Note: the PDK is modified. The flow below ran on ASAP7 with modified .lib files, in which the cells' delays, pin capacitances and power were randomly rescaled. The results are therefore not those of the original ASAP7. The other PDK files (.lef, .gds, wire RC) are unchanged.

<file path="src/rtl/mem_arbiter_pkg.sv">
// Shared types for the I/D memory arbiter: 32-bit words, write strobes,
// requester source tag and the forwarded memory request payload.
package mem_arbiter_pkg;

  localparam int unsigned WORD_W  = 32;
  localparam int unsigned STRB_W  = 4;

  typedef logic [WORD_W-1:0] u32_t;
  typedef logic [STRB_W-1:0] wrstb_t;

  // Requester that owns an in-flight access
  typedef enum logic {
    SRC_I = 1'b0,
    SRC_D = 1'b1
  } src_e;

  // Request payload forwarded to the memory port
  typedef struct packed {
    u32_t   addr;
    u32_t   wrdata;
    wrstb_t wrstb;
  } mem_req_t;

endpackage

</file>
<file path="src/rtl/mem_arbiter_tag_fifo.sv">
// Source-tag FIFO: remembers which requester owns each in-flight access so
// in-order responses can be routed back.
// Ports: clk, rst (async, active-high), push/wdata (enqueue), pop/rdata
// (dequeue head, rdata shows head), full, empty, count (occupancy).
module tag_fifo #(
  parameter int unsigned DEPTH = 2,
  parameter int unsigned WIDTH = 1
) (
  input  logic                       clk,
  input  logic                       rst,
  input  logic                       push,
  input  logic                       pop,
  input  logic [WIDTH-1:0]           wdata,
  output logic [WIDTH-1:0]           rdata,
  output logic                       full,
  output logic                       empty,
  output logic [$clog2(DEPTH):0]     count
);

  localparam int unsigned PTR_W = (DEPTH > 1) ? $clog2(DEPTH) : 1;
  localparam int unsigned CNT_W = $clog2(DEPTH) + 1;

  logic [WIDTH-1:0] mem [DEPTH];
  logic [PTR_W-1:0] wr_ptr;
  logic [PTR_W-1:0] rd_ptr;
  logic [CNT_W-1:0] cnt;
  logic             push_ok;
  logic             pop_ok;

  // Wrap at DEPTH-1; identical to natural wrap for power-of-two DEPTH > 1
  function automatic logic [PTR_W-1:0] next_ptr(input logic [PTR_W-1:0] p);
    return (p == PTR_W'(DEPTH - 1)) ? '0 : p + PTR_W'(1);
  endfunction

  assign full    = (cnt == CNT_W'(DEPTH));
  assign empty   = (cnt == '0);
  assign count   = cnt;
  assign push_ok = push & ~full;
  assign pop_ok  = pop & ~empty;
  assign rdata   = mem[rd_ptr];

  // Pointer and occupancy state
  always_ff @(posedge clk or posedge rst) begin
    if (rst) begin
      wr_ptr <= '0;
      rd_ptr <= '0;
      cnt    <= '0;
    end else begin
      if (push_ok) wr_ptr <= next_ptr(wr_ptr);
      if (pop_ok)  rd_ptr <= next_ptr(rd_ptr);
      case ({push_ok, pop_ok})
        2'b10:   cnt <= cnt + CNT_W'(1);
        2'b01:   cnt <= cnt - CNT_W'(1);
        default: cnt <= cnt;
      endcase
    end
  end

  // Tag storage; contents are meaningless while the matching count is zero
  always_ff @(posedge clk) begin
    if (push_ok) mem[wr_ptr] <= wdata;
  end

endmodule

</file>
<file path="src/rtl/mem_arbiter.sv">
// Arbitrates the CPU instruction (I) and data (D) request ports onto one
// memory request port, tracks in-flight ownership and routes responses back.
// Ports: clk, rst (async, active-high); I side i_req/i_addr -> i_gnt,
// i_rvalid/i_rdata; D side d_req/d_addr/d_wrdata/d_wrstb -> d_gnt,
// d_rvalid/d_rdata; memory side m_req/m_addr/m_wrdata/m_wrstb, m_gnt,
// m_rvalid/m_rdata; err is a sticky flag for a response with nothing pending.
module mem_arbiter
  import mem_arbiter_pkg::*;
#(
  parameter int unsigned MAX_OUTSTANDING = 2,
  parameter bit          DATA_PRIORITY   = 1'b0
) (
  input  logic         clk,
  input  logic         rst,
  input  logic         i_req,
  input  logic [31:0]  i_addr,
  output logic         i_gnt,
  output logic         i_rvalid,
  output logic [31:0]  i_rdata,
  input  logic         d_req,
  input  logic [31:0]  d_addr,
  input  logic [31:0]  d_wrdata,
  input  logic [3:0]   d_wrstb,
  output logic         d_gnt,
  output logic         d_rvalid,
  output logic [31:0]  d_rdata,
  output logic         m_req,
  output logic [31:0]  m_addr,
  output logic [31:0]  m_wrdata,
  output logic [3:0]   m_wrstb,
  input  logic         m_gnt,
  input  logic         m_rvalid,
  input  logic [31:0]  m_rdata,
  output logic         err
);

  localparam int unsigned CNT_W = $clog2(MAX_OUTSTANDING) + 1;

  src_e       sel;
  src_e       last_grant;
  src_e       head_src;
  mem_req_t   req_pl;
  logic       full;
  logic       empty;
  logic       hs;
  logic       pop;
  logic       head_tag;
  logic [CNT_W-1:0] outstanding_unused;

  // Requester selection and payload mux, same cycle as the request
  always_comb begin
    sel    = SRC_I;
    req_pl = '0;
    if (i_req && d_req) begin
      if (DATA_PRIORITY) sel = SRC_D;
      else               sel = (last_grant == SRC_D) ? SRC_I : SRC_D;
    end else if (d_req) begin
      sel = SRC_D;
    end
    if (sel == SRC_D) begin
      req_pl.addr   = d_addr;
      req_pl.wrdata = d_wrdata;
      req_pl.wrstb  = d_wrstb;
    end else begin
      req_pl.addr   = i_addr;
    end
  end

  // No bypass: a retirement in a full cycle does not free a slot until next cycle
  assign m_req    = (i_req | d_req) & ~full;
  assign m_addr   = req_pl.addr;
  assign m_wrdata = req_pl.wrdata;
  assign m_wrstb  = req_pl.wrstb;

  assign hs    = m_req & m_gnt;
  assign i_gnt = hs & (sel == SRC_I);
  assign d_gnt = hs & (sel == SRC_D);

  // Responses arrive in request order, so the FIFO head names the owner
  assign pop      = m_rvalid & ~empty;
  assign head_src = src_e'(head_tag);
  assign i_rvalid = pop & (head_src == SRC_I);
  assign d_rvalid = pop & (head_src == SRC_D);
  assign i_rdata  = m_rdata;
  assign d_rdata  = m_rdata;

  tag_fifo #(
    .DEPTH (MAX_OUTSTANDING),
    .WIDTH (1)
  ) u_tag_fifo (
    .clk   (clk),
    .rst   (rst),
    .push  (hs),
    .pop   (pop),
    .wdata (1'(sel)),
    .rdata (head_tag),
    .full  (full),
    .empty (empty),
    .count (outstanding_unused)
  );

  // Round-robin history and sticky protocol error
  always_ff @(posedge clk or posedge rst) begin
    if (rst) begin
      last_grant <= SRC_D;
      err        <= 1'b0;
    end else begin
      if (hs) last_grant <= sel;
      if (m_rvalid && empty) err <= 1'b1;
    end
  end

endmodule

</file>
<file path="config.mk">
export PLATFORM = asap7
export DESIGN_NAME = mem_arbiter
export DESIGN_NICKNAME = d
export VERILOG_FILES = /design/src/rtl/mem_arbiter_pkg.sv /design/src/rtl/mem_arbiter_tag_fifo.sv /design/src/rtl/mem_arbiter.sv
export SDC_FILE = /design/constraint.sdc
export NUM_CORES = 1
export LEC_CHECK = 0
export ABC_AREA = 1
export BUFFER_PORTS_ARGS = -buffer_cell BUFx2_ASAP7_75t_R
export CELL_PAD_IN_SITES_DETAIL_PLACEMENT = 0
export CELL_PAD_IN_SITES_GLOBAL_PLACEMENT = 1
export CORE_MARGIN = 1.5
export CORE_UTILIZATION = 21
export CORNER = WC
export CTS_BUF_LIST = BUFx16f_ASAP7_75t_R
export DETAILED_ROUTE_END_ITERATION = 8
export GPL_TIMING_DRIVEN = 0
export PLACE_DENSITY_LB_ADDON = 0.05
export SETUP_SLACK_MARGIN = 2.0
export SLEW_MARGIN = 20
export SYNTH_ARGS = -nofsm -noshare
export SYNTH_HDL_FRONTEND = slang
export SYNTH_HIERARCHICAL = 1
export SYNTH_MINIMUM_KEEP_SIZE = 0
export SYNTH_SLANG_ARGS = --single-unit
export WC_NLDM_LIB_FILES = /design/modified/asap7sc7p5t_AO_RVT_SS_nldm_211120.lib /design/modified/asap7sc7p5t_INVBUF_RVT_SS_nldm_220122.lib /design/modified/asap7sc7p5t_OA_RVT_SS_nldm_211120.lib /design/modified/asap7sc7p5t_SIMPLE_RVT_SS_nldm_211120.lib /design/modified/asap7sc7p5t_SEQ_RVT_SS_nldm_220123.lib
</file>
<file path="constraint.sdc">
# times in ps, capacitances in fF
create_clock -name clk -period 890 [get_ports clk]
set_input_delay 44.5 -clock clk [delete_from_list [all_inputs] [get_ports clk]]
set_output_delay 44.5 -clock clk [all_outputs]
set_load 2 [all_outputs]
</file>
<file path="asap7_excerpts/config.mk">
# Some lines of asap7/config.mk
# A value set with ?= is a default, which the design's own settings replace.
export DONT_USE_CELLS          = *x1p*_ASAP7* *xp*_ASAP7*
export DONT_USE_CELLS          += SDF* ICG*
export IO_PLACER_H             ?= M4
export IO_PLACER_V             ?= M5
export PLACE_DENSITY ?= 0.60
export MIN_ROUTING_LAYER       ?= M2
export MIN_CLK_ROUTING_LAYER   ?= M4
export MAX_ROUTING_LAYER       ?= M7
</file>
<file path="asap7_excerpts/tech.lef">
# Some lines of asap7/lef/asap7_tech_1x_201209.lef
LAYER M1
  TYPE ROUTING ;
  DIRECTION VERTICAL ;
  PITCH 0.036 ;
  WIDTH 0.018 ;
END M1
LAYER M2
  TYPE ROUTING ;
  DIRECTION HORIZONTAL ;
  WIDTH 0.018 ;
  PITCH 0.045 0.036 ;
END M2
LAYER M3
  TYPE ROUTING ;
  DIRECTION VERTICAL ;
  PITCH 0.036 ;
  WIDTH 0.018 ;
END M3
LAYER M4
  TYPE ROUTING ;
  DIRECTION HORIZONTAL ;
  PITCH 0.048 ;
  WIDTH 0.024 ;
END M4
LAYER M5
  TYPE ROUTING ;
  DIRECTION VERTICAL ;
  PITCH 0.048 ;
  WIDTH 0.024 ;
END M5
LAYER M6
  TYPE ROUTING ;
  DIRECTION HORIZONTAL ;
  PITCH 0.064 ;
  WIDTH 0.032 ;
END M6
LAYER M7
  TYPE ROUTING ;
  DIRECTION VERTICAL ;
  PITCH 0.064 ;
  WIDTH 0.032 ;
  TYPE ROUTING ;
  DIRECTION VERTICAL ;
END M7
# Some lines of asap7/lef/asap7sc7p5t_28_R_1x_220121a.lef
SITE asap7sc7p5t
  CLASS CORE ;
  SIZE 0.054 BY 0.270 ;
END asap7sc7p5t
</file>
<file path="asap7_excerpts/setRC.tcl">
# Some lines of asap7/setRC.tcl
# kohm/um and fF/um, for estimates until the routed wires are extracted.
set_layer_rc -layer M2 -resistance 4.62311E-02 -capacitance 1.84542E-01
set_layer_rc -layer M3 -resistance 3.63251E-02 -capacitance 1.53955E-01
set_layer_rc -layer M4 -resistance 2.03083E-02 -capacitance 1.89434E-01
set_layer_rc -layer M5 -resistance 1.93005E-02 -capacitance 1.71593E-01
set_layer_rc -layer M6 -resistance 1.18619E-02 -capacitance 1.76146E-01
set_layer_rc -layer M7 -resistance 1.25311E-02 -capacitance 1.47030E-01
set_wire_rc -signal -resistance 3.23151E-02 -capacitance 1.73323E-01
set_wire_rc -clock -resistance 5.13971E-02 -capacitance 1.44549E-01
</file>
<file path="asap7_excerpts/modified/cells.lib">
/* Modified .lib (not the original ASAP7 values) */
/* Excerpt of the modified library that the flow read. Cells: for some kinds of gate, the type with
   the most instances after synthesis of run 1. Some cells of the worst setup path after synthesis
   of run 1 are included. Delay tables are given for some arcs of that path, cut to the rows and
   columns near its slews and loads. Where several tables fit an arc's edges, the slowest sets its
   delay; tables that set no delay on this path are left out. The other tables are samples, cut to
   their first index points. Units and nominal conditions, the same in each file, are given once.
   Everything else is left out. */
/* /design/modified/asap7sc7p5t_AO_RVT_SS_nldm_211120.lib (modified) */
library (asap7sc7p5t_AO_RVT_SS_nldm_211120) {
  delay_model : table_lookup;
  capacitive_load_unit (1,ff);
  leakage_power_unit : "1pW";
  time_unit : "1ps";
  voltage_unit : "1V";
  nom_voltage : 0.63;
  lu_table_template (delay_template_7x7_x1) {
    variable_1 : input_net_transition;
    variable_2 : total_output_net_capacitance;
  }
  power_lut_template (power_template_7x7_x1) {
    variable_1 : input_transition_time;
    variable_2 : total_output_net_capacitance;
  }
  cell (AOI211x1_ASAP7_75t_R) {
    area : 0.17496;
    pin (Y) {
      direction : output;
      function : "(!A1 * !B * !C) + (!A2 * !B * !C)";
      timing () {
        related_pin : "B";
        timing_sense : negative_unate;
        timing_type : combinational;
        when : "(!A1 * A2 * !C)";
        cell_rise (delay_template_7x7_x1) {
          index_1 ("20, 40, 80");
          index_2 ("2.88, 5.76");
          values ( \
            "47.4887, 77.2402", \
            "52.48, 82.4004", \
            "62.0124, 92.3262" \
          );
        }
      }
    }
    pin (A1) {
      direction : input;
      capacitance : 0.829197;
    }
    pin (A2) {
      direction : input;
      capacitance : 0.91872;
    }
    pin (B) {
      direction : input;
      capacitance : 0.893926;
    }
    pin (C) {
      direction : input;
      capacitance : 0.985806;
    }
  }
  cell (AOI21x1_ASAP7_75t_R) {
    area : 0.11664;
    leakage_power () {
      value : 1410.84;
    }
    pin (Y) {
      direction : output;
      function : "(!A1 * !B) + (!A2 * !B)";
      internal_power () {
        related_pin : "B";
        when : "(!A1 * !A2)";
        rise_power (power_template_7x7_x1) {
          index_1 ("5, 10, 20");
          index_2 ("0.36, 0.72, 1.44");
          values ( \
            "0.220717, 0.22342, 0.226049", \
            "0.216913, 0.218347, 0.222067", \
            "0.212523, 0.213935, 0.215578" \
          );
        }
      }
    }
    pin (A1) {
      direction : input;
      capacitance : 1.1221;
    }
    pin (A2) {
      direction : input;
      capacitance : 0.965034;
    }
    pin (B) {
      direction : input;
      capacitance : 1.16232;
    }
  }
}
/* /design/modified/asap7sc7p5t_INVBUF_RVT_SS_nldm_220122.lib (modified) */
library (asap7sc7p5t_INVBUF_RVT_SS_nldm_211120) {
  lu_table_template (delay_template_7x7_x1) {
    variable_1 : input_net_transition;
    variable_2 : total_output_net_capacitance;
  }
  power_lut_template (power_template_7x7_x1) {
    variable_1 : input_transition_time;
    variable_2 : total_output_net_capacitance;
  }
  cell (BUFx2_ASAP7_75t_R) {
    area : 0.0729;
    leakage_power () {
      value : 1112.68;
    }
    pin (Y) {
      direction : output;
      function : "A";
      timing () {
        related_pin : "A";
        timing_sense : positive_unate;
        timing_type : combinational;
        cell_rise (delay_template_7x7_x1) {
          index_1 ("5, 10");
          index_2 ("1.44, 2.88");
          values ( \
            "24.163, 29.4078", \
            "26.0412, 31.3093" \
          );
        }
      }
      internal_power () {
        related_pin : "A";
        rise_power (power_template_7x7_x1) {
          index_1 ("5, 10");
          index_2 ("1.44, 2.88");
          values ( \
            "0.138303, 0.144603", \
            "0.136391, 0.14248" \
          );
        }
      }
    }
    pin (A) {
      direction : input;
      capacitance : 0.521695;
    }
  }
  cell (INVx1_ASAP7_75t_R) {
    area : 0.04374;
    leakage_power () {
      value : 572.798;
    }
    pin (Y) {
      direction : output;
      function : "!A";
      timing () {
        related_pin : "A";
        timing_sense : negative_unate;
        timing_type : combinational;
        cell_fall (delay_template_7x7_x1) {
          index_1 ("80, 160, 320");
          index_2 ("1.44, 2.88");
          values ( \
            "34.5127, 47.1097", \
            "46.9407, 64.2989", \
            "63.6649, 88.0538" \
          );
        }
      }
    }
    pin (A) {
      direction : input;
      capacitance : 0.596129;
    }
  }
}
/* /design/modified/asap7sc7p5t_SIMPLE_RVT_SS_nldm_211120.lib (modified) */
library (asap7sc7p5t_SIMPLE_RVT_SS_nldm_211120) {
  lu_table_template (delay_template_7x7_x1) {
    variable_1 : input_net_transition;
    variable_2 : total_output_net_capacitance;
  }
  power_lut_template (power_template_7x7_x1) {
    variable_1 : input_transition_time;
    variable_2 : total_output_net_capacitance;
  }
  cell (AND2x2_ASAP7_75t_R) {
    area : 0.08748;
    leakage_power () {
      value : 1038.89;
    }
    pin (Y) {
      direction : output;
      function : "(A * B)";
      timing () {
        related_pin : "A";
        timing_sense : positive_unate;
        timing_type : combinational;
        cell_rise (delay_template_7x7_x1) {
          index_1 ("5, 10");
          index_2 ("1.44, 2.88, 5.76");
          values ( \
            "37.3977, 44.8964, 58.1038", \
            "39.2823, 46.7772, 59.9939" \
          );
        }
      }
      internal_power () {
        related_pin : "B";
        rise_power (power_template_7x7_x1) {
          index_1 ("5, 10, 20");
          index_2 ("1.44, 2.88");
          values ( \
            "0.0902512, 0.0941837", \
            "0.0891475, 0.0928194", \
            "0.0868393, 0.0902402" \
          );
        }
      }
    }
    pin (A) {
      direction : input;
      capacitance : 0.55937;
    }
    pin (B) {
      direction : input;
      capacitance : 0.612985;
    }
  }
  cell (NOR2x1_ASAP7_75t_R) {
    area : 0.08748;
    leakage_power () {
      value : 1109.07;
    }
    pin (Y) {
      direction : output;
      function : "(!A * !B)";
    }
    pin (A) {
      direction : input;
      capacitance : 1.20346;
    }
    pin (B) {
      direction : input;
      capacitance : 1.22324;
    }
  }
  cell (NOR2x2_ASAP7_75t_R) {
    area : 0.1458;
    pin (Y) {
      direction : output;
      function : "(!A * !B)";
      timing () {
        related_pin : "A";
        timing_sense : negative_unate;
        timing_type : combinational;
        cell_fall (delay_template_7x7_x1) {
          index_1 ("160, 320");
          index_2 ("2.88, 5.76");
          values ( \
            "58.9276, 75.121", \
            "82.7991, 104.62" \
          );
        }
      }
    }
    pin (A) {
      direction : input;
      capacitance : 2.31697;
    }
    pin (B) {
      direction : input;
      capacitance : 2.46684;
    }
  }
  cell (OR4x2_ASAP7_75t_R) {
    area : 0.11664;
    leakage_power () {
      value : 941.185;
    }
    pin (Y) {
      direction : output;
      function : "(A) + (B) + (C) + (D)";
      timing () {
        related_pin : "A";
        timing_sense : positive_unate;
        timing_type : combinational;
        cell_rise (delay_template_7x7_x1) {
          index_1 ("5, 10");
          index_2 ("1.44, 2.88, 5.76");
          values ( \
            "19.0955, 23.5735, 31.887", \
            "20.6912, 25.1598, 33.4786" \
          );
        }
      }
    }
    pin (A) {
      direction : input;
      capacitance : 0.651838;
    }
    pin (B) {
      direction : input;
      capacitance : 0.599166;
    }
    pin (C) {
      direction : input;
      capacitance : 0.596367;
    }
    pin (D) {
      direction : input;
      capacitance : 0.617476;
    }
  }
  cell (TIEHIx1_ASAP7_75t_R) {
    area : 0.04374;
    leakage_power () {
      value : 0.891531;
    }
    pin (H) {
      direction : output;
      function : "1";
    }
  }
  cell (XOR2x1_ASAP7_75t_R) {
    area : 0.17496;
    pin (Y) {
      direction : output;
      function : "(A * !B) + (!A * B)";
      timing () {
        related_pin : "B";
        timing_sense : negative_unate;
        timing_type : combinational;
        when : "A";
        cell_rise (delay_template_7x7_x1) {
          index_1 ("40, 80");
          index_2 ("0.72, 1.44, 2.88");
          values ( \
            "26.5304, 33.533, 45.6901", \
            "32.0656, 40.8555, 55.5122" \
          );
        }
      }
    }
    pin (A) {
      direction : input;
      capacitance : 1.3935;
    }
    pin (B) {
      direction : input;
      capacitance : 1.40112;
    }
  }
  cell (XOR2x2_ASAP7_75t_R) {
    area : 0.16038;
    leakage_power () {
      value : 2073.66;
    }
    pin (Y) {
      direction : output;
      function : "(A * !B) + (!A * B)";
    }
    pin (A) {
      direction : input;
      capacitance : 0.838782;
    }
    pin (B) {
      direction : input;
      capacitance : 0.892144;
    }
  }
}
/* /design/modified/asap7sc7p5t_SEQ_RVT_SS_nldm_220123.lib (modified) */
library (asap7sc7p5t_SEQ_RVT_SS_nldm_220123) {
  lu_table_template (delay_template_7x7) {
    variable_1 : input_net_transition;
    variable_2 : total_output_net_capacitance;
  }
  cell (DFFASRHQNx1_ASAP7_75t_R) {
    area : 0.37908;
    leakage_power () {
      value : 2202.41;
    }
    pin (QN) {
      direction : output;
      function : "IQN";
      timing () {
        related_pin : "CLK";
        timing_sense : non_unate;
        timing_type : rising_edge;
        cell_rise (delay_template_7x7) {
          index_1 ("5, 10, 20");
          index_2 ("5.76, 11.52");
          values ( \
            "163.494, 216.641", \
            "166.032, 219.182", \
            "171.139, 224.284" \
          );
        }
      }
    }
    pin (CLK) {
      direction : input;
      capacitance : 0.47304;
    }
    pin (D) {
      direction : input;
      capacitance : 0.575314;
    }
    pin (RESETN) {
      direction : input;
      capacitance : 0.767387;
    }
    pin (SETN) {
      direction : input;
      capacitance : 1.11879;
    }
    ff (IQN,IQNN) {
      clear : "!SETN";
      clocked_on : "CLK";
      next_state : "!D";
      preset : "!RESETN";
    }
  }
}
</file>
(results with the modified .lib)
# Use of the excerpt's cells after synthesis of run 1
[synth_cell_usage]
columns = ["cell", "n", "area_um2"]
rows = [
  ["BUFx2", 68, 4.957],
  ["INVx1", 47, 2.056],
  ["AOI21x1", 43, 5.016],
  ["AND2x2", 38, 3.324],
  ["NOR2x1", 37, 3.237],
  ["DFFASRHQNx1", 6, 2.274],
  ["AOI211x1", 2, 0.350],
  ["XOR2x2", 2, 0.321],
  ["TIEHIx1", 2, 0.087],
  ["XOR2x1", 1, 0.175],
  ["NOR2x2", 1, 0.146],
  ["OR4x2", 1, 0.117],
  ["other types (9)", 20, 2.318],
  ["total", 268, 24.378],
]

# Slew, load and delay along the worst setup path after synthesis of run 1
# No wires, ideal clock.
[synth_launch]
kind = "register to register"
launch_clock_arrival_ps = 0.0
[synth_arcs]
columns = ["cell", "arc", "edges", "input_slew_ps", "load_fF", "cell_delay_ps"]
rows = [
  ["DFFASRHQNx1", "CLK to QN", "rise to rise", 0.0, 7.54, 177.4],
  ["NOR2x2", "A to Y", "rise to fall", 170.8, 3.02, 61.3],
  ["AOI211x1", "B to Y", "fall to rise", 62.7, 3.66, 66.0],
  ["INVx1", "A to Y", "rise to fall", 103.7, 1.76, 41.3],
  ["AOI21x1", "B to Y", "fall to rise", 44.6, 3.85, 51.6],
  ["INVx2", "A to Y", "rise to fall", 85.7, 3.80, 38.5],
  ["XOR2x1", "B to Y", "fall to rise", 41.2, 0.58, 25.3],
]
[synth_path_end]
arrival_time_ps = 461.4
required_ps = 837.0
slack_ps = 375.5

(results with the modified .lib)
==> results of run 1 <==
==> power groups by stage <==
stage | registers [µW] | clock network [µW] | logic, µW
2_1_floorplan | 15.3 | 0 | 53.9
3_3_place_gp | 15.7 | 0 | 80.7
3_5_place_dp | 15.7 | 0 | 80.9
4_1_cts | 15.6 | 23.5 | 81.1
5_1_grt | 15.9 | 24.0 | 84.4
6_report | 15.6 | 23.3 | 79.5
==> routing by layer <==
| metal | up-vias | routed length (µm) | global-route usage, % |
|---|---|---|---|
| M1 | 1228 | - | - |
| M2 | 1241 | 345 | 11.8 |
| M3 | 321 | 392 | 10.8 |
| M4 | 159 | 169 | 4.58 |
| M5 | 0 | 179 | 5.88 |
| M6 | 0 | 0 | 0 |
| M7 | - | 0 | 0 |
==> critical path, cell delays in order, from the launching register on <==
cell and delay [ps]:
DFFASRHQNx1 188, NOR2x2 66, AOI211x1 74, INVx1 45
AOI21x1 57, INVx2 41, XOR2x1 27
==> through the flow <==
step,util (%),setup slack (ps),cells,cell area (µm²)
after floorplan,-,376,272,24.6
after global placement,39.4,336,593,44.5
after detailed placement,39.4,340,593,44.5
after CTS,40.3,340,598,45.6
after global routing,40.3,319,598,45.6
final,40.3,343,598,45.6
==> state kept, by name (all words and copies together) (netlist names) <==
register and count:
u_tag_fifo/count 2, u_tag_fifo/mem 2, err 1, last_grant 1
u_tag_fifo/rd_ptr 1, u_tag_fifo/wr_ptr 1
==> how the worst min path moves through the flow <==
| stage | to | from | slack [ps] |
|---|---|---|---|
| 6_report | last_grant$_DFFE_PP1P_ | rst | 16 |
| 5_1_grt | last_grant$_DFFE_PP1P_ | rst | 23 |
| 4_1_cts | last_grant$_DFFE_PP1P_ | rst | 19 |
| 3_5_place_dp | last_grant$_DFFE_PP1P_ | rst | 43 |
| 3_3_place_gp | last_grant$_DFFE_PP1P_ | rst | 42 |
| 2_1_floorplan | last_grant$_DFFE_PP1P_ | rst | 9 |
==> cell usage in the layout, fill, tap and decap left out, drive strengths merged <==
cell         n
AOI211       2
DFFHQN       2
XOR2         3
INV         52
AOI21       43
NOR2        38
DFFASRHQN    6
AND3         3
OR4          1
TIEHI        6
AND2        38
AO21         4
BUF        322
==> final cells by class <==
cell class                      count  area (µm²)
Multi-Input combinational cell    132        13.3
Fill cell                         636        67.5
Tie cell                            6       0.262
Buffer                             75        5.77
Tap cell                           78        2.27
Clock buffer                        3       0.962
Inverter                           51        2.36
Sequential cell                     8        2.86
Clock inverter                      1      0.0437
Timing Repair Buffer              244        17.8
==> synth_stat cells <==
library cell  count
XOR2x2            2
INVx6             1
AND2x2           38
AO21x1            4
DFFHQNx1          2
DFFASRHQNx1       6
TIEHIx1           2
BUFx2            68
BUFx3             3
OR4x2             1
INVx2             2
AOI211x1          2
NOR2x2            1
BUFx6f            3
XOR2x1            1
AND3x1            3
INVx1            47
AOI21x1          43
INVx3             1
BUFx4f            1
NOR2x1           37
==> kinds of logic (layout without fill, tap and decap cells) <==
family | count (synthesis) | after routing | synth area share, %
buffers and inverters | 126 | 374 | 33.4
and+or+nand+nor | 80 | 80 | 29.1
AOI/OAI and AO/OA | 49 | 49 | 23.4
DFF | 8 | 8 | 11.7
xor gates and xnor gates | 3 | 3 | 2.03
other | 2 | 6 | 0.359
==> what timing repair did <==
item / CTS / global route
endpoints found under the setup margin: 0 / 0
hold buffers: 1 / 0
setup buffers: 0 / 0
endpoints found under the hold margin: 2 / 0
==> impl_results.md, run 1 <==
- Pwr Total: 118 µW
- Slew margin rel.: between 40% and 50%
- Crit path kind: reg2reg
- Core area: approximately 110 µm²
- Fin Hold WS: ~16 ps
- Layout cell share with drive strength beyond 1: between 70% and 80%
- Cell taking the most area after synthesis: AOI21x1
- Post-CTS Resized: 0
- Cells after synthesis: about 270
- Worst setup SP type: flip-flop
- Endpoints failing hold: 0
- Max IR drop VDD: between 1000 and 1500 µV
- Logic pwr share: around two thirds
- CTS Buffer Depth: 2
- Register area share after synthesis: 11.7%
- Switching fraction of total power: 43.3%
- Fin crit period: 547 ps
- Crit share post-route: 61.4%
- Fmax: approximately 1800 MHz
- GRT Total Usage: 6.58%
- Hold Path Class: in2async
- Worst Setup SP: u_tag_fifo/count[1]$_DFFE_PP0P_
- PwrDens: ~2600 mW/mm²
- Clk pwr share: between 15 and 20%
- Worst r2r dst: u_tag_fifo/count[0]$_DFFE_PP0P_
- Net switching power: about 51 µW
- Clock root buffer master: BUFx16f
- Sink Count: 8
- Reg2reg start: u_tag_fifo/count[1]$_DFFE_PP0P_
- Int Pwr: 66.9 µW
- Skew final: 1.69 ps
- Top area cells in the synthesized netlist: AOI21x1 (21%), BUFx2 (20%), AND2x2 (14%)
- Crit path capture type: flip-flop
- Diodes inserted: 0
- Routability cong.: around 0.53
- Effective utilization at floorplan: between 20% and 30%
- Worst skew pair latency: about 48 ps
- CTS H-Tree Depth: 1
- GR Overflow Total: 0
- # IOs: 276
- TritonCTS clock tree: done
- Reg2Reg Setup Slack: about 340 ps
- Syn avg cell area: around 0.091 µm²
- WP data required: approximately 900 ps
- Setup TNS: 0 ps
- First-pass GRT wire length: 1.60 mm
- Area Growth Syn to Fin: 87.1%
- WL/cell: around 1.8 µm
- Synth top area share: about a fifth
- Residual DRC: 0
- Die Y: about 14 µm
- Worst-path clk slew: 11 ps
- Max-cap viol count: 0
- Routed Antenna Nets: 0
- Via/cell ratio: 4.93
- Full die area: around 190 µm²
- Die W: roughly 14 µm
- Worst setup endpoint: u_tag_fifo/count[0]$_DFFE_PP0P_
- # rows: 39
- Worst-Margin Slew: 188 ps
- Vias in the first global route: a little under 3000
- Slew Limit Fails: 0
- R2R depth: 6
- Total wire length: between 1 and 1.5 mm
- Synthesized cell area: about 24 µm²
- FF+latch count, synth: 8
- PortBufs: around 240
- Vias: between 2000 and 3000
- Total Nets Final: around 660
- Initial DRT Pass Iterations: 2
- Reg power frac: a little over an eighth
- Detailed Route Iter0 Violations: 10
- Yosys warns: 33
- Final setup violation count: 0
- HPWL after DPL: slightly above 1 mm
- RSZ-0062 raised after global routing: false
- CTS buffer count: 3
- Leak: ~0.34 µW
- Crit path max fanout: 5
- Netlist cell types: 21
- Critical path arrival: 549 ps
- Outcome: completed
- Largest net degree at the start of global routing: 11
(Power assumes the default switching activity.)
==> run 2, diff against run 1 <==
--- a/config.mk
+++ b/config.mk
@@ -10,7 +10,7 @@
 export CELL_PAD_IN_SITES_DETAIL_PLACEMENT = 0
 export CELL_PAD_IN_SITES_GLOBAL_PLACEMENT = 1
 export CORE_MARGIN = 1.5
-export CORE_UTILIZATION = 21
+export CORE_UTILIZATION = 20
 export CORNER = WC
 export CTS_BUF_LIST = BUFx16f_ASAP7_75t_R
 export DETAILED_ROUTE_END_ITERATION = 8
==> constraint.sdc (replaced) <==
# times in ps, capacitances in fF
create_clock -name clk -period 520 [get_ports clk]
set_input_delay 26 -clock clk [delete_from_list [all_inputs] [get_ports clk]]
set_output_delay 26 -clock clk [all_outputs]
set_load 2 [all_outputs]
(results with the modified .lib)
==> run 2 against run 1 <==
Compared with the run above: maximum frequency grew 14%; the flow now finishes with violations (negative hold slack); flip-flop and latch count did not move; clock power rose by 67%; routed wire length decreased by 1.7%; largest cell class unchanged; register-to-register slack lost 300 ps; critical path depth up 1; combinational power up 79%; utilization shrank 1.6 points; via count up 0.58%; global-route usage decreased by 0.39 points; clock-buffer cell count did not move.
==> impl_results.md, run 2 (synthesis results as in run 1) <==
- Outcome: finished with violations (was completed)
- Violated checks: negative hold slack
- Crit share post-route: 92.4% (was 61.4%)
- Worst-path clk slew: 11 ps (about the same)
- HPWL after DPL: 1.02 mm (was 1.03 mm)
- CTS Buffer Depth: 2 (unchanged)
- Routability cong.: 0.518 (was 0.527)
- Total Nets Final: 664 (was 659)
- Largest net degree at the start of global routing: 11 (unchanged)
- PortBufs: 243 (unchanged)
- Setup TNS: 0 ps (unchanged)
- Most common cell after layout, fill and taps aside: BUFx2 (unchanged)
- WP data required: 522 ps (was 892 ps)
- Most frequent cells in the layout: BUFx2 (316), INVx1 (47), AOI21x1 (43) (was BUFx2 (312), INVx1 (48), AOI21x1 (43))
- PwrDens: 4440 mW/mm² (was 2600 mW/mm²)
- Routed Antenna Nets: 0 (unchanged)
- # IOs: 276 (unchanged)
- Post-CTS Resized: 0 (unchanged)
- Sink Count: 8 (unchanged)
- Detailed Route Iter0 Violations: 8 (was 10)
- Worst-Margin Slew: 93.2 ps (was 188 ps)
- Via/cell ratio: 4.91 (was 4.93)
- Slew margin rel.: 70.9% (was 41.1%)
- Pwr Total: 204 µW (was 118 µW)
- Skew final: 1.00 ps (was 1.69 ps)
- Fin crit period: 480 ps (was 547 ps)
- WL/cell: 1.77 µm (was 1.82 µm)
- CTS H-Tree Depth: 1 (unchanged)
- Core area: 119 µm² (was 113 µm²)
- Crit path capture type: flip-flop (unchanged)
- CP most frequent cell: INVx1
- Max IR drop VDD: 2480 µV (was 1290 µV)
- Crit path kind: reg2reg (unchanged)
- Leak: 0.340 µW (was 0.336 µW)
- Layout Utilization: 38.7% (was 40.3%)
- Post-Layout Cell Count: 604 (was 598)
- Fmax: 2080 MHz (was 1830 MHz)
- Crit path largest cell delay: 140 ps (was 188 ps)
- DP Area: 44.6 µm² (was 44.5 µm²)
- Full die area: 197 µm² (was 190 µm²)
- GRT Total Usage: 6.19% (was 6.58%)
- Total wire length: 1.07 mm (was 1.09 mm)
- Effective utilization at floorplan: 20.5% (was 21.5%)
- Diodes inserted: 0 (unchanged)
- CTS buffer count: 3 (unchanged)
- TritonCTS clock tree: done (unchanged)
- First-pass GRT wire length: 1.54 mm (was 1.60 mm)
- Worst setup SP type: flip-flop (unchanged)
- Max-cap viol count: 0 (unchanged)
- Post-route cell area: 46.0 µm² (was 45.6 µm²)
- Hold Path Class: in2async (unchanged)
- Vias: 2966 (was 2949)
- Critical path arrival: 482 ps (was 549 ps)
- Number of instances in the placed design: 595 (was 593)
- Residual DRC: 0 (unchanged)
- Vias in the first global route: 2916 (was 2917)
- GR Overflow Total: 0 (unchanged)
- Slew Limit Fails: 0 (unchanged)
- Endpoints failing hold: 1 (was 0)
- Layout cell share with drive strength beyond 1: 71.2% (was 70.8%)
- Area Growth Syn to Fin: 88.8% (was 87.1%)
- Fin Hold WS: -0.217 ps (was 16.4 ps)
- Die W: 14.0 µm (was 13.8 µm)
- Final setup violation count: 0 (unchanged)
- Worst skew pair latency: 47 ps (was 48 ps)
- Clock root buffer master: BUFx16f (unchanged)
- Crit path max fanout: 4 (was 5)
- Die Y: 14.0 µm (was 13.8 µm)
- CP max-delay cell: DFFASRHQNx1 (unchanged)
- # rows: 40 (was 39)
- RSZ-0062 raised after global routing: false (unchanged)
- Initial DRT Pass Iterations: 2 (unchanged)
- Crit-path cells: INVx3, NOR2x1, INVx1, AND2x2, INVx1, AO21x1, XOR2x2 (was NOR2x2, AOI211x1, INVx1, AOI21x1, INVx2, XOR2x1)
## run 2: changes by cell type in the layout (fill, tap and decap cells not counted), sizes merged
cell / delta
BUF: +5
INV: -1
## run 2: repair_timing
| item | CTS | global route |
|---|---|---|
| setup buffers | 3 | 2 |
| endpoints found under the hold margin | 6 | 0 |
| pin swaps | 0 | 1 |
| hold buffers | 1 | 0 |
| gates cloned | 0 | 0 |
| endpoints found under the setup margin | 5 | 1 |
## run 2: critical path: cells and delay by family (launching register included)
kind                   cells  cell delay, ps
buffers and inverters      3              97
XOR/XNOR                   1              61
AND/OR/NAND/NOR            2              93
AO/OA/AOI/OAI              1              43
flip-flops                 1             140
## run 2: path summary, 6_finish.rpt
path / startpoint / slack, ps / end / depth (start not counted)
hold reg to reg: u_tag_fifo/mem[0]$_DFFE_PP_ / 124 / u_tag_fifo/mem[0]$_DFFE_PP_ / 3
setup / recovery: u_tag_fifo/count[0]$_DFFE_PP0P_ / 40 / u_tag_fifo/rd_ptr$_DFFE_PP0P_ / 7
min in group clk: m_rvalid / 17 / err$_DFFE_PP0P_ / 2
max in group asynchronous: rst / 472 / last_grant$_DFFE_PP1P_ / 3
hold / removal: rst / -0.2 / last_grant$_DFFE_PP1P_ / 3
setup reg to reg: u_tag_fifo/count[0]$_DFFE_PP0P_ / 40 / u_tag_fifo/rd_ptr$_DFFE_PP0P_ / 7
## run 2: where the power goes
part / internal, µW / leakage (µW) / switching [µW]
Sequential: 18.8 / 0.0119 / 4.66
Combinational: 66.0 / 0.315 / 75.5
Clock: 31.3 / 0.0125 / 7.50
Total: 116 / 0.340 / 87.7
## run 2: area by class of cell
type / instances / area, µm²
sequential: 8 / 2.86
tie: 6 / 0.262
inverter: 51 / 2.36
multi-input combinational: 132 / 13.3
tap: 80 / 2.33
buffer: 75 / 5.77
timing repair buffer: 249 / 18.2
fill: 667 / 73.0
clock buffer: 3 / 0.962
## run 2: metal layers
layer	routed length, µm	GRT usage, %
M7	0	0
M6	0	0
M4	191	4.57
M5	165	4.79
M3	394	10.8
M2	319	10.8
## run 2: metrics by stage
stage | setup slack, ps | hold WS (ps)
after global routing | 14.2 | 3.12
final | 39.8 | -0.217
after detailed placement | -37.7 | 23.6
after CTS | 21.5 | 0.967
after global placement | -35.0 | 23.4
after floorplan | 5.53 | -9.11
==> run 3, diff against run 2 <==
--- a/config.mk
+++ b/config.mk
@@ -16,6 +16,7 @@
 export DETAILED_ROUTE_END_ITERATION = 8
 export GPL_TIMING_DRIVEN = 0
 export PLACE_DENSITY_LB_ADDON = 0.05
+export RECOVER_POWER = 100
 export SETUP_SLACK_MARGIN = 2.0
 export SLEW_MARGIN = 20
 export SYNTH_ARGS = -nofsm -noshare
(results with the modified .lib)
==> run 3 against run 2 <==
Compared with the run above: the run still ends with negative hold slack unresolved; setup slack got worse by 0.65 ps; register-to-register slack better by 5 ps; critical path depth unchanged; worst hold slack about the same; clock power about the same; clock-buffer cell count stayed put; utilization fell by 0.17 points; via count barely moved; sequential share of layout area hardly changed; flip-flop and latch count unchanged; critical path type is now reg2out.
==> impl_results.md, run 3 (synthesis results as in run 1) <==
- Outcome: finished with violations (unchanged)
- Violated checks: negative hold slack (unchanged)
- Setup TNS: 0 ps (unchanged)
- HPWL after DPL: 1.02 mm (unchanged)
- Fillers: 668 (was 667)
- Skew final: 1.01 ps (was 1.00 ps)
- Worst-Margin Slew: 93.2 ps (unchanged)
- Clock root buffer master: BUFx16f (unchanged)
- Crit path capture type: output port (was flip-flop)
- Endpoints failing hold: 1 (unchanged)
- Worst skew pair latency: 47 ps (about the same)
- Crit path max fanout: 10 (was 4)
- # IOs: 276 (unchanged)
- Crit share post-route: 92.5% (was 92.4%)
- First-pass GRT wire length: 1.54 mm (unchanged)
- Leak: 0.336 µW (was 0.340 µW)
- Diodes inserted: 0 (unchanged)
- Most common cell after layout, fill and taps aside: BUFx2 (unchanged)
- Sink Count: 8 (unchanged)
- Initial DRT Pass Iterations: 2 (unchanged)
- Die W: 14.0 µm (unchanged)
- GRT Total Usage: 6.19% (unchanged)
- CTS H-Tree Depth: 1 (unchanged)
- Largest net degree at the start of global routing: 11 (unchanged)
- CP delay by family, top: buffers and inverters (was flip-flops)
- Layout cell share with drive strength beyond 1: 70.8% (was 71.2%)
- Hold Path Class: in2async (unchanged)
- Effective utilization at floorplan: 20.5% (unchanged)
- Layout Utilization: 38.5% (was 38.7%)
- PortBufs: 243 (unchanged)
- R2R depth: 7 (unchanged)
- WP data required: 494 ps (was 522 ps)
- Full die area: 197 µm² (unchanged)
- Worst-path clk slew: 11 ps (about the same)
- Pwr Total: 202 µW (was 204 µW)
- Crit-path cells: INVx1, AOI21x1, BUFx2, BUFx3, NOR2x1, AOI21x1, BUFx2 (was INVx3, NOR2x1, INVx1, AND2x2, INVx1, AO21x1, XOR2x2)
- CP Buf/Inv Count: 4 (was 3)
- Slew margin rel.: 70.9% (unchanged)
- Total wire length: 1.07 mm (unchanged)
- Slew Limit Fails: 0 (unchanged)
- Worst setup SP type: flip-flop (unchanged)
- Detailed Route Iter0 Violations: 8 (unchanged)
- Via/cell ratio: 4.91 (about the same)
- Crit path kind: reg2out (was reg2reg)
- PwrDens: 4410 mW/mm² (was 4440 mW/mm²)
- Fmax: 2080 MHz (about the same)
- Routability cong.: 0.518 (unchanged)
- Vias in the first global route: 2916 (unchanged)
- Area Growth Syn to Fin: 87.9% (was 88.8%)
- CTS buffer count: 3 (unchanged)
- Vias: 2968 (was 2966)
- WL/cell: 1.77 µm (unchanged)
- TritonCTS clock tree: done (unchanged)
- Crit path largest cell delay: 105 ps (was 140 ps)
- Setup WS post-layout: 39.1 ps (was 39.8 ps)
- Core area: 119 µm² (unchanged)
- GR Overflow Total: 0 (unchanged)
- DP Worst Slack: -37.7 ps (unchanged)
- Fin Hold WS: -0.179 ps (was -0.217 ps)
- Post-Layout Cell Count: 604 (unchanged)
- Fin crit period: 481 ps (was 480 ps)
- Total Nets Final: 664 (unchanged)
- CTS Buffer Depth: 2 (unchanged)
- Routed Antenna Nets: 0 (unchanged)
- CP max-delay cell: DFFASRHQNx1 (unchanged)
- Reg2reg start: u_tag_fifo/count[0]$_DFFE_PP0P_ (unchanged)
- Most frequent cells in the layout: BUFx2 (319), INVx1 (48), AOI21x1 (43) (was BUFx2 (316), INVx1 (47), AOI21x1 (43))
- Die Y: 14.0 µm (unchanged)
- Max-cap viol count: 0 (unchanged)
- Number of instances in the placed design: 595 (unchanged)
- Reg2Reg Setup Slack: 44 ps (was 40 ps)
- Max IR drop VDD: 2470 µV (was 2480 µV)
- Final setup violation count: 0 (unchanged)
- Critical path arrival: 455 ps (was 482 ps)
- RSZ-0062 raised after global routing: false (unchanged)
- # rows: 40 (unchanged)
- Worst r2r dst: u_tag_fifo/count[0]$_DFFE_PP0P_ (was u_tag_fifo/rd_ptr$_DFFE_PP0P_)
- Residual DRC: 0 (unchanged)
- Post-CTS Resized: 0 (unchanged)
## run 3: final cells by class
cell class,instances,area (µm²),share of cell area [%]
Buffer,75,5.64,12.3
Clock buffer,3,0.962,2.10
Inverter,51,2.35,5.12
Multi-Input combinational cell,132,13.2,28.9
Sequential cell,8,2.86,6.24
Tap cell,80,2.33,5.09
Tie cell,6,0.262,0.573
Timing Repair Buffer,249,18.2,39.7
## run 3: worst max path at each step
stage / startpoint / to / slack (ps) / cells past startpoint
final: last_grant$_DFFE_PP1P_ / m_addr[13] / 39 / 7
after detailed placement: u_tag_fifo/count[1]$_DFFE_PP0P_ / u_tag_fifo/count[0]$_DFFE_PP0P_ / -38 / 6
after floorplan: u_tag_fifo/count[1]$_DFFE_PP0P_ / u_tag_fifo/count[0]$_DFFE_PP0P_ / 6 / 6
after CTS: u_tag_fifo/count[0]$_DFFE_PP0P_ / u_tag_fifo/count[0]$_DFFE_PP0P_ / 22 / 7
after global routing: last_grant$_DFFE_PP1P_ / m_addr[13] / 10 / 7
after global placement: u_tag_fifo/count[1]$_DFFE_PP0P_ / u_tag_fifo/count[0]$_DFFE_PP0P_ / -35 / 6
## run 3: report_power, final
part	leakage [µW]	total, µW	internal (µW)	switching (µW)
Sequential	0.0119	23.4	18.8	4.66
Combinational	0.312	140	65.0	74.5
Clock	0.0125	38.9	31.3	7.50
## run 3: worst register-to-register path: stages (launching register included)
cell	delay, ps
DFFASRHQNx1	140
INVx3	34
NOR2x1	41
AOI211x1	49
INVx1	37
AOI21x1	49
INVx1	51
XOR2x1	29
## run 3: what timing repair did
action	4_1_cts	5_1_grt
hold buffers	1	0
pin swaps	0	1
endpoints found under the setup margin	5	1
hold endpoints to repair	6	0
setup buffers	3	2
## run 3: metrics by stage
step                      cell area [µm²]  hold slack [ps]
after floorplan                      24.6            -9.11
after global placement               44.6             23.4
after detailed placement             44.6             23.6
after CTS                            45.9            0.967
after global routing                 45.8             3.12
final                                45.8           -0.179
## run 3: metal layers
| metal | track usage (%) | vias up | wire length (µm) |
|---|---|---|---|
| M7 | 0 | - | 0 |
| M6 | 0 | 0 | 0 |
| M5 | 4.79 | 0 | 165 |
| M4 | 4.57 | 154 | 189 |
| M3 | 10.8 | 301 | 396 |
| M2 | 10.8 | 1276 | 318 |
| M1 | - | 1237 | - |
